--- config.mk ---
export PLATFORM = ihp-sg13g2
export DESIGN_NAME = uart_tx_arbiter_flat
export DESIGN_NICKNAME = d
export VERILOG_FILES = /design/src/rtl/uart_tx_arbiter_if.sv /design/src/rtl/uart_tx_arbiter.sv /design/src/flat_wrapper.sv
export SDC_FILE = /design/constraint.sdc
export NUM_CORES = 1
export LEC_CHECK = 0
export BUFFER_PORTS_ARGS = -buffer_cell sg13g2_buf_2
export CAP_MARGIN = 10
export CORE_MARGIN = 35
export CORE_UTILIZATION = 45
export CTS_CLUSTER_DIAMETER = 150
export CTS_CLUSTER_SIZE = 5
export DETAILED_ROUTE_END_ITERATION = 8
export PLACE_DENSITY_LB_ADDON = 0.08
export SYNTH_ARGS = -nofsm -noshare
export SYNTH_HDL_FRONTEND = slang
export SYNTH_SLANG_ARGS = --single-unit
--- constraint.sdc ---
create_clock -name i_SysClock -period 2.5 [get_ports i_SysClock]
set_input_delay 0.5 -clock i_SysClock [delete_from_list [all_inputs] [get_ports i_SysClock]]
set_output_delay 0.5 -clock i_SysClock [all_outputs]
set_load 0.02 [all_outputs]
--- src/rtl/uart_tx_arbiter_if.sv ---
// Requester and UART-transmitter signal bundle for uart_tx_arbiter.
// The master side drives requests and the transmitter status; the slave side is the arbiter.
interface uart_tx_arbiter_if #(
    parameter int N_REQ = 4
);
    logic [N_REQ-1:0]   i_ReqValid;
    logic [8*N_REQ-1:0] i_ReqByte;
    logic [N_REQ-1:0]   i_ReqLast;
    logic [N_REQ-1:0]   o_ReqReady;
    logic               o_TxValid;
    logic [7:0]         o_TxByte;
    logic               i_TxDone;
    logic [N_REQ-1:0]   o_Grant;
    logic               o_Busy;
    logic               o_Error;

    modport master (
        output i_ReqValid, i_ReqByte, i_ReqLast, i_TxDone,
        input  o_ReqReady, o_TxValid, o_TxByte, o_Grant, o_Busy, o_Error
    );

    modport slave (
        input  i_ReqValid, i_ReqByte, i_ReqLast, i_TxDone,
        output o_ReqReady, o_TxValid, o_TxByte, o_Grant, o_Busy, o_Error
    );
endinterface

--- src/rtl/uart_tx_arbiter.sv ---
// Round-robin arbiter feeding one UART transmitter from N_REQ byte requesters.
// It locks onto a port for multi-byte packets and abandons a byte if the transmitter never starts.
module uart_tx_arbiter #(
    parameter int N_REQ   = 4,
    parameter int TIMEOUT = 1023
) (
    input  logic            i_SysClock,
    input  logic            i_ResetN,
    uart_tx_arbiter_if.slave bus
);
    localparam int IW = (N_REQ > 1) ? $clog2(N_REQ) : 1;
    localparam logic [15:0] TO_LAST = 16'(TIMEOUT - 1);

    typedef enum logic [1:0] {
        IDLE,
        WAIT_START,
        WAIT_DONE
    } state_t;

    state_t             state_q, state_d;
    logic               tx_valid_q, tx_valid_d;
    logic [7:0]         tx_byte_q, tx_byte_d;
    logic [N_REQ-1:0]   ready_q, ready_d;
    logic [N_REQ-1:0]   grant_q, grant_d;
    logic               error_q, error_d;
    logic               lock_q, lock_d;
    logic [IW-1:0]      lock_idx_q, lock_idx_d;
    logic [IW-1:0]      last_q, last_d;
    logic [15:0]        cnt_q, cnt_d;

    logic               found;
    logic [IW-1:0]      sel;
    logic [IW-1:0]      rr_idx;
    logic [7:0]         sel_byte;
    logic [N_REQ-1:0]   sel_oh;

    // A held lock restricts the candidate set to the locked port only.
    always_comb begin
        found  = 1'b0;
        sel    = '0;
        rr_idx = '0;
        if (lock_q) begin
            found = bus.i_ReqValid[lock_idx_q];
            sel   = lock_idx_q;
        end else begin
            for (int i = 1; i <= N_REQ; i++) begin
                rr_idx = IW'((int'(last_q) + i) % N_REQ);
                if (!found && bus.i_ReqValid[rr_idx]) begin
                    found = 1'b1;
                    sel   = rr_idx;
                end
            end
        end
    end

    assign sel_byte = bus.i_ReqByte[{sel, 3'b000} +: 8];
    assign sel_oh   = N_REQ'(1) << sel;

    always_comb begin
        state_d    = state_q;
        tx_valid_d = tx_valid_q;
        tx_byte_d  = tx_byte_q;
        ready_d    = '0;
        grant_d    = grant_q;
        error_d    = 1'b0;
        lock_d     = lock_q;
        lock_idx_d = lock_idx_q;
        last_d     = last_q;
        cnt_d      = cnt_q;
        unique case (state_q)
            IDLE: begin
                if (found) begin
                    state_d    = WAIT_START;
                    tx_valid_d = 1'b1;
                    tx_byte_d  = sel_byte;
                    ready_d    = sel_oh;
                    grant_d    = sel_oh;
                    last_d     = sel;
                    cnt_d      = '0;
                    lock_d     = !bus.i_ReqLast[sel];
                    lock_idx_d = sel;
                end
            end
            WAIT_START: begin
                if (!bus.i_TxDone) begin
                    tx_valid_d = 1'b0;
                    state_d    = WAIT_DONE;
                end else if (cnt_q == TO_LAST) begin
                    error_d    = 1'b1;
                    tx_valid_d = 1'b0;
                    lock_d     = 1'b0;
                    grant_d    = '0;
                    state_d    = IDLE;
                end else begin
                    cnt_d = cnt_q + 16'd1;
                end
            end
            WAIT_DONE: begin
                if (bus.i_TxDone) begin
                    grant_d = '0;
                    state_d = IDLE;
                end
            end
            default: state_d = IDLE;
        endcase
    end

    always_ff @(posedge i_SysClock or negedge i_ResetN) begin
        if (!i_ResetN) begin
            state_q    <= IDLE;
            tx_valid_q <= 1'b0;
            tx_byte_q  <= 8'h00;
            ready_q    <= '0;
            grant_q    <= '0;
            error_q    <= 1'b0;
            lock_q     <= 1'b0;
            lock_idx_q <= '0;
            last_q     <= IW'(N_REQ - 1);
            cnt_q      <= '0;
        end else begin
            state_q    <= state_d;
            tx_valid_q <= tx_valid_d;
            tx_byte_q  <= tx_byte_d;
            ready_q    <= ready_d;
            grant_q    <= grant_d;
            error_q    <= error_d;
            lock_q     <= lock_d;
            lock_idx_q <= lock_idx_d;
            last_q     <= last_d;
            cnt_q      <= cnt_d;
        end
    end

    assign bus.o_ReqReady = ready_q;
    assign bus.o_TxValid  = tx_valid_q;
    assign bus.o_TxByte   = tx_byte_q;
    assign bus.o_Grant    = grant_q;
    assign bus.o_Busy     = (state_q != IDLE);
    assign bus.o_Error    = error_q;
endmodule

--- src/flat_wrapper.sv ---
// flat-port wrapper written by rule: the top's interface ports become plain ports
module uart_tx_arbiter_flat 
#(
    parameter int N_REQ   = 4,
    parameter int TIMEOUT = 1023
)
  (i_SysClock, i_ResetN, bus_i_ReqValid, bus_i_ReqByte, bus_i_ReqLast, bus_i_TxDone, bus_o_ReqReady, bus_o_TxValid, bus_o_TxByte, bus_o_Grant, bus_o_Busy, bus_o_Error);
  uart_tx_arbiter_if #(.N_REQ(N_REQ)) bus_i ();
  input  logic i_SysClock;
  input  logic i_ResetN;
  input wire logic [$bits(bus_i.i_ReqValid)-1:0] bus_i_ReqValid;
  input wire logic [$bits(bus_i.i_ReqByte)-1:0] bus_i_ReqByte;
  input wire logic [$bits(bus_i.i_ReqLast)-1:0] bus_i_ReqLast;
  input wire logic [$bits(bus_i.i_TxDone)-1:0] bus_i_TxDone;
  output wire logic [$bits(bus_i.o_ReqReady)-1:0] bus_o_ReqReady;
  output wire logic [$bits(bus_i.o_TxValid)-1:0] bus_o_TxValid;
  output wire logic [$bits(bus_i.o_TxByte)-1:0] bus_o_TxByte;
  output wire logic [$bits(bus_i.o_Grant)-1:0] bus_o_Grant;
  output wire logic [$bits(bus_i.o_Busy)-1:0] bus_o_Busy;
  output wire logic [$bits(bus_i.o_Error)-1:0] bus_o_Error;
  assign bus_i.i_ReqValid = bus_i_ReqValid;
  assign bus_i.i_ReqByte = bus_i_ReqByte;
  assign bus_i.i_ReqLast = bus_i_ReqLast;
  assign bus_i.i_TxDone = bus_i_TxDone;
  assign bus_o_ReqReady = bus_i.o_ReqReady;
  assign bus_o_TxValid = bus_i.o_TxValid;
  assign bus_o_TxByte = bus_i.o_TxByte;
  assign bus_o_Grant = bus_i.o_Grant;
  assign bus_o_Busy = bus_i.o_Busy;
  assign bus_o_Error = bus_i.o_Error;
  uart_tx_arbiter #(.N_REQ(N_REQ), .TIMEOUT(TIMEOUT)) u_core (.i_SysClock(i_SysClock), .i_ResetN(i_ResetN), .bus(bus_i));
endmodule
==> results of run 1 <==
power breakdown:
part / internal, mW / switching [mW]
sequential: 1.16 / 0.0863
clock: 0.141 / 0.155
combinational: 0.470 / 0.547
total: 1.77 / 0.789
worst paths after layout:
check	end	from	cells after the start	slack [ps]
setup reg to reg	u_core.bus.o_TxByte[7]$_DFFE_PN0P_	u_core.last_q[1]$_DFFE_PN1P_	7	890
max in group asynchronous	u_core.bus.o_Grant[2]$_DFFE_PN0P_	i_ResetN	3	1520
min in group asynchronous	u_core.cnt_q[13]$_DFFE_PN0P_	i_ResetN	1	480
setup / recovery	u_core.bus.o_TxByte[7]$_DFFE_PN0P_	bus_i_ReqValid[3]	8	800
hold reg to reg	u_core.cnt_q[8]$_DFFE_PN0P_	u_core.cnt_q[8]$_DFFE_PN0P_	2	290
hold / removal	u_core.cnt_q[8]$_DFFE_PN0P_	u_core.cnt_q[8]$_DFFE_PN0P_	2	290
per-stage QoR:
step	instances	hold slack (ps)	setup WS (ps)	util, %	total power [mW]
6_report	329	294	804	56.2	2.56
5_1_grt	329	310	674	56.2	2.72
4_1_cts	329	293	790	56.2	2.59
3_5_place_dp	313	280	552	54.3	2.30
3_3_place_gp	313	277	587	54.3	2.29
2_1_floorplan	244	266	1030	-	2.04
flip-flops by register name, indices dropped and copies added, names as in the netlist:
name and count:
u_core.state_q 2, u_core.last_q 2, u_core.bus.o_TxValid 1, u_core.bus.o_Error 1, u_core.bus.o_Grant 4, u_core.bus.o_TxByte 8, u_core.lock_q 1, u_core.cnt_q 16
u_core.lock_idx_q 2, u_core.bus.o_ReqReady 4
cells in the mapped netlist (all sizes together):
| cell | n | area share [%] |
|---|---|---|
| nor4 | 2 | 0.78 |
| or4 | 2 | 0.69 |
| a22oi | 3 | 0.77 |
| nor2b | 7 | 1.5 |
| xor2 | 8 | 2.8 |
| nor3 | 2 | 0.60 |
| a221oi | 3 | 1.0 |
| nand2 | 12 | 2.1 |
| nand2b | 9 | 2.1 |
| inv | 21 | 2.7 |
| nor2 | 27 | 4.7 |
| mux4 | 3 | 2.7 |
| a21o | 6 | 1.8 |
| or3 | 5 | 1.5 |
| xnor2 | 1 | 0.34 |
| nand3 | 9 | 1.9 |
| o21ai | 14 | 3.0 |
| dfrbpq | 41 | 48 |
| and2 | 10 | 2.2 |
| and3 | 1 | 0.30 |
| and4 | 5 | 1.8 |
| mux2 | 15 | 6.5 |
| nand3b | 5 | 1.5 |
| a21oi | 12 | 2.8 |
| buf | 11 | 3.5 |
| nand4 | 10 | 2.6 |
logic make-up (layout without fill, tap and decap cells):
group,count (synthesis),after routing,synth area share [%]
compound gates,38,38,9.48
mux,18,18,9.23
flops,41,41,47.7
buf+inv,32,117,6.21
xor+xnor,9,9,3.10
simple gates,106,106,24.2
worst reg2reg max path, stage delays in order (launching register included):
cell and delay [ps]:
dfrbpq_1 270, inv_1 60, nor4_1 160, a21oi_1 60, a22oi_1 390, buf_1 240, mux2_1 190, a221oi_1 110
layout make-up:
cell class / count / area [µm²] / share of cell area (%)
Clock buffer: 9 / 131 / 2.65
Clock inverter: 7 / 38.1 / 0.774
Inverter: 21 / 114 / 2.32
Multi-Input combinational cell: 171 / 1940 / 39.4
Sequential cell: 41 / 2010 / 40.8
Timing Repair Buffer: 80 / 693 / 14.1
layer usage:
metal | vias to the layer above | part of all wire, % | GRT usage, % | wire [µm]
Metal5 | - | 0 | 0 | 0
Metal4 | 0 | 0.67 | 0 | 60
Metal3 | 9 | 51 | 7.96 | 4530
Metal2 | 850 | 49 | 9.38 | 4340
Metal1 | 1050 | - | - | -
==> key figures, run 1 <==
Status
  • Status: completed

Timing
  • RSZ-0062 raised after global routing: no
  • Hold Vio Cnt, Final: 0
  • Max_slew headroom: between 80 and 90%
  • Least-Margin Pin Slew: approximately 480 ps
  • Final-report max-slew violation count: 0
  • Final Critical Period: 1700 ps
  • Setup violators final: 0
  • Worst Skew: 7.74 ps
  • Max-fanout violation count: 0
  • Final worst-path cycle share: between 60% and 70%
  • Fin Setup TNS: 0 ps
  • Fmax: ~590 MHz

Global routing
  • Vias in the first global route: between 2000 and 2500
  • Initial antenna violation count: 0
  • GR Overflow Total: 0
  • Global-route wire length before repair: around 14000 µm
  • Largest net degree at the start of global routing: 9
  • Gr usage total: roughly 4.3%

Logic synthesis
  • Synth cell types: 35
  • FF+latch count, synth: slightly above 40
  • Mapped Area: roughly 4200 µm²
  • Syn nets: roughly 290
  • Post-synthesis instance total: about 240
  • Ys Warns: 1
  • Seq/Total Area, Yosys: a little under half
  • Syn Area/Cell: ~17 µm²

Placement
  • DP HPWL: a little over 7000 µm
  • Gpl congestion: approximately 0.57
  • Port Buf Inserts: 61
  • Placed Instance Area: 4750 µm²

Final layout
  • Commonest non-fill, non-tap cell in the layout: buf_2
  • Final Instance Area: 4920 µm²
  • Share of cells above drive strength 1: between 20% and 30%
  • Syn-to-layout area delta: 17.0%
  • Most frequent cells in the layout: buf_2, dfrbpq_1, inv_1
  • Antenna cells: 0
  • Fill count: about 500
  • Layout Nets: 367

Floorplan
  • DIE AREA: 27800 µm²
  • Core Box Area: 8750 µm²
  • Initial Util: 48.1%
  • Site Rows: 24
  • Die height: 167 µm
  • # Taps: 0
  • Top Ports: 62
  • Die X: between 150 and 200 µm

Clock network
  • Num CTS Buffers: 9
  • H-tree levels: 3
  • Clock slew at reported path FFs: approximately 50 ps
  • Clock Latency Late Sink: 230 ps
  • CTS Sinks: slightly above 40
  • Post-cts sizing count: 0
  • Clk buf depth: 2
  • CTS tree: done
  • Post-CTS setup buffer count: 0
  • Clk root buf: buf_4
  • Hold buffers post-CTS: 0

Critical path
  • Worst Path Required: 2590 ps
  • Crit end category: register
  • Slowest-stage cell, CP: a22oi_1
  • Crit path max fanout: 8
  • Crit path launch type: input port
  • CP peak stage delay: about 400 ps
  • CP bufs+invs: 2
  • CP Cell Sequence: buf_2 -> nand2_1 -> nor4_1 -> a21oi_1 -> a22oi_1 -> buf_1 -> mux2_1 -> a221oi_1
  • CP delay by family, top: compound AO/OA/AOI/OAI gates
  • CP Class: in -> reg
  • Critical Path AT: around 1800 ps

Pwr
  • IR drop worst, VDD: 3.33 mV
  • Static Leak: roughly 260 nW
  • P per Cell Area: 520 nW/µm²

Routing
  • Avg Vias per Cell: ~5.8
  • TritonRoute pass-1 iters: 4
  • Final ANT Viol Nets: 0
  • Final WL: roughly 9000 µm
  • Drt drc: 0
  • Starting DRT DRC Count: 81
  • Via Count: between 1500 and 2000
  • WL/cell: between 20 and 30 µm

Job
  • Max-cap violation count: 0

Min path
  • Worst Hold Class: reg -> reg
Note: power is estimated with default switching activity, not from simulation.
==> inputs of run 2 (changes only) <==
- clock period: 2.5 -> 1.7 ns (I/O delays scaled with it)
==> run 2 against run 1 <==
Combinational power up 48%. Critical endpoint is now u_core.bus.o_TxByte[6]$_DFFE_PN0P_. Die area unchanged. Worst hold slack worse by 54 ps. Final area up 0.41%. Critical path type is now reg -> reg. Count of clock-buffer cells in the layout unchanged. Highest routed layer unchanged.
==> key figures, run 2 (synthesized netlist as in run 1, its figures left out) <==
Status
  • Status: completed (unchanged)

Global routing
  • Gr usage total: 4.37% (was 4.31%)
  • Vias in the first global route: 2069 (was 2066)
  • Initial antenna violation count: 0 (unchanged)
  • Global-route wire length before repair: 13600 µm (was 13500 µm)
  • GR Overflow Total: 0 (unchanged)
  • Largest net degree at the start of global routing: 9 (unchanged)

Clock network
  • Hold buffers post-CTS: 0 (unchanged)
  • Clk root buf: buf_4 (unchanged)
  • Post-cts sizing count: 0 (unchanged)
  • Clock slew at reported path FFs: 50 ps (about the same)
  • Clock Latency Late Sink: 230 ps (about the same)
  • Post-CTS setup buffer count: 0 (unchanged)
  • Num CTS Buffers: 9 (unchanged)
  • CTS tree: done (unchanged)
  • Clk buf depth: 2 (unchanged)
  • CTS Sinks: 41 (unchanged)
  • H-tree levels: 3 (unchanged)

Floorplan
  • Top Ports: 62 (unchanged)
  • # Taps: 0 (unchanged)
  • Initial Util: 48.1% (unchanged)
  • DIE AREA: 27800 µm² (unchanged)
  • Die height: 167 µm (unchanged)
  • Site Rows: 24 (unchanged)
  • Core Box Area: 8750 µm² (unchanged)
  • Die X: 167 µm (unchanged)

Critical path
  • CP startpoint: u_core.last_q[1]$_DFFE_PN1P_ (was bus_i_ReqValid[3])
  • Critical Path AT: 1540 ps (was 1790 ps)
  • CP Class: reg -> reg (was in -> reg)
  • R2r startpoint: u_core.last_q[1]$_DFFE_PN1P_ (unchanged)
  • Crit path launch type: register (was input port)
  • Worst Path Required: 1810 ps (was 2590 ps)
  • Crit path max fanout: 8 (unchanged)
  • Crit end category: register (unchanged)
  • Reg-to-reg setup timing slack: 270 ps (was 890 ps)

Timing
  • Final-report max-slew violation count: 0 (unchanged)
  • RSZ-0062 raised after global routing: no (unchanged)
  • Final Critical Period: around 1400 ps
  • Setup violators final: 0 (unchanged)
  • Worst Skew: 7.37 ps (was 7.74 ps)
  • Fin Setup TNS: 0 ps (unchanged)
  • Hold Vio Cnt, Final: 0 (unchanged)
  • Max_slew headroom: 88.9% (was 80.7%)
  • Max-fanout violation count: 0 (unchanged)
  • Least-Margin Pin Slew: 277 ps (was 484 ps)
  • Fmax: 701 MHz
  • Final worst-path cycle share: ~84%

Final layout
  • Share of cells above drive strength 1: 25.2% (was 24.0%)
  • Antenna cells: 0 (unchanged)
  • Reg with most FFs: u_core.cnt_q (unchanged)
  • Syn-to-layout area delta: 17.5% (was 17.0%)
  • Commonest non-fill, non-tap cell in the layout: buf_2 (unchanged)
  • Fill count: 481 (was 498)
  • Layout Nets: 368 (was 367)
  • Largest register FFs: 16 (unchanged)
  • Final Instance Area: 4940 µm² (was 4920 µm²)
  • Util after Layout: 56.5% (was 56.2%)
  • Most frequent cells in the layout: buf_2, dfrbpq_1, inv_1 (unchanged)

Routing
  • Final ANT Viol Nets: 0 (unchanged)
  • Final WL: 8960 µm (was 8930 µm)
  • Starting DRT DRC Count: 75 (was 81)
  • Avg Vias per Cell: 5.88 (was 5.80)
  • Drt drc: 0 (unchanged)
  • Via Count: 1940 (was 1909)
  • TritonRoute pass-1 iters: 4 (unchanged)
  • WL/cell: 27.2 µm (was 27.1 µm)

Job
  • Max-cap violation count: 0 (unchanged)

Pwr
  • Design Power: 3.78 mW (was 2.56 mW)
  • Static Leak: 265 nW (was 262 nW)
  • IR drop worst, VDD: 6.07 mV (was 3.33 mV)
  • P per Cell Area: 765 nW/µm² (was 520 nW/µm²)

Placement
  • DP HPWL: 7300 µm (was 7220 µm)
  • Port Buf Inserts: 61 (unchanged)
  • Placed Instance Area: 4770 µm² (was 4750 µm²)
  • Gpl congestion: 0.567 (was 0.571)

Min path
  • Worst Hold Class: in -> reg (was reg -> reg)
  • Hold path start: bus_i_TxDone (was u_core.cnt_q[8]$_DFFE_PN0P_)
==> run 2: through the flow <==
step | worst slack [ps] | cells | hold WS, ps
3_3_place_gp | 180 | 314 | 278
4_1_cts | 287 | 330 | 227
2_1_floorplan | 395 | 244 | 266
3_5_place_dp | 129 | 314 | 289
6_report | 274 | 330 | 240
5_1_grt | 198 | 330 | 223
==> run 2: report_power, final <==
part | switching, mW | internal [mW] | total, mW
Combinational | 0.805 | 0.708 | 1.51
Clock | 0.224 | 0.207 | 0.431
Sequential | 0.128 | 1.71 | 1.84
Total | 1.16 | 2.62 | 3.78
==> run 2: final timing paths <==
path / endpoint / cells after the start
worst max-delay path: u_core.bus.o_TxByte[6]$_DFFE_PN0P_ / 8
worst min-delay path: u_core.state_q[1]$_DFFE_PN0P_ / 2
worst max register to register: u_core.bus.o_TxByte[6]$_DFFE_PN0P_ / 8
worst min register to register: u_core.cnt_q[8]$_DFFE_PN0P_ / 2
max in group asynchronous: u_core.lock_q$_DFFE_PN0P_ / 2
min in group asynchronous: u_core.bus.o_TxByte[0]$_DFFE_PN0P_ / 1
==> run 2: critical path, cell delays in order, from the launching register on <==
cell      delay, ps
dfrbpq_1        270
inv_1            60
nor4_1          160
a21oi_1          60
a22oi_1         120
buf_1           220
buf_1           170
or3_1           110
and4_1          130
==> run 2: cell type report <==
class	instances	area, µm²	share of cell area (%)
Clock inverter	7	38.1	0.771
Sequential cell	41	2010	40.6
Inverter	21	114	2.31
Timing Repair Buffer	81	713	14.4
Clock buffer	9	131	2.64
Multi-Input combinational cell	171	1940	39.2
==> run 2: layer usage <==
| layer | up-vias | part of all wire [%] | routed length, µm | GRT usage [%] |
|---|---|---|---|---|
| Metal4 | 0 | 2.1 | 184 | 0 |
| Metal1 | 1050 | - | - | - |
| Metal3 | 24 | 52 | 4620 | 8.38 |
| Metal2 | 866 | 46 | 4160 | 9.15 |
| Metal5 | - | 0 | 0 | 0 |
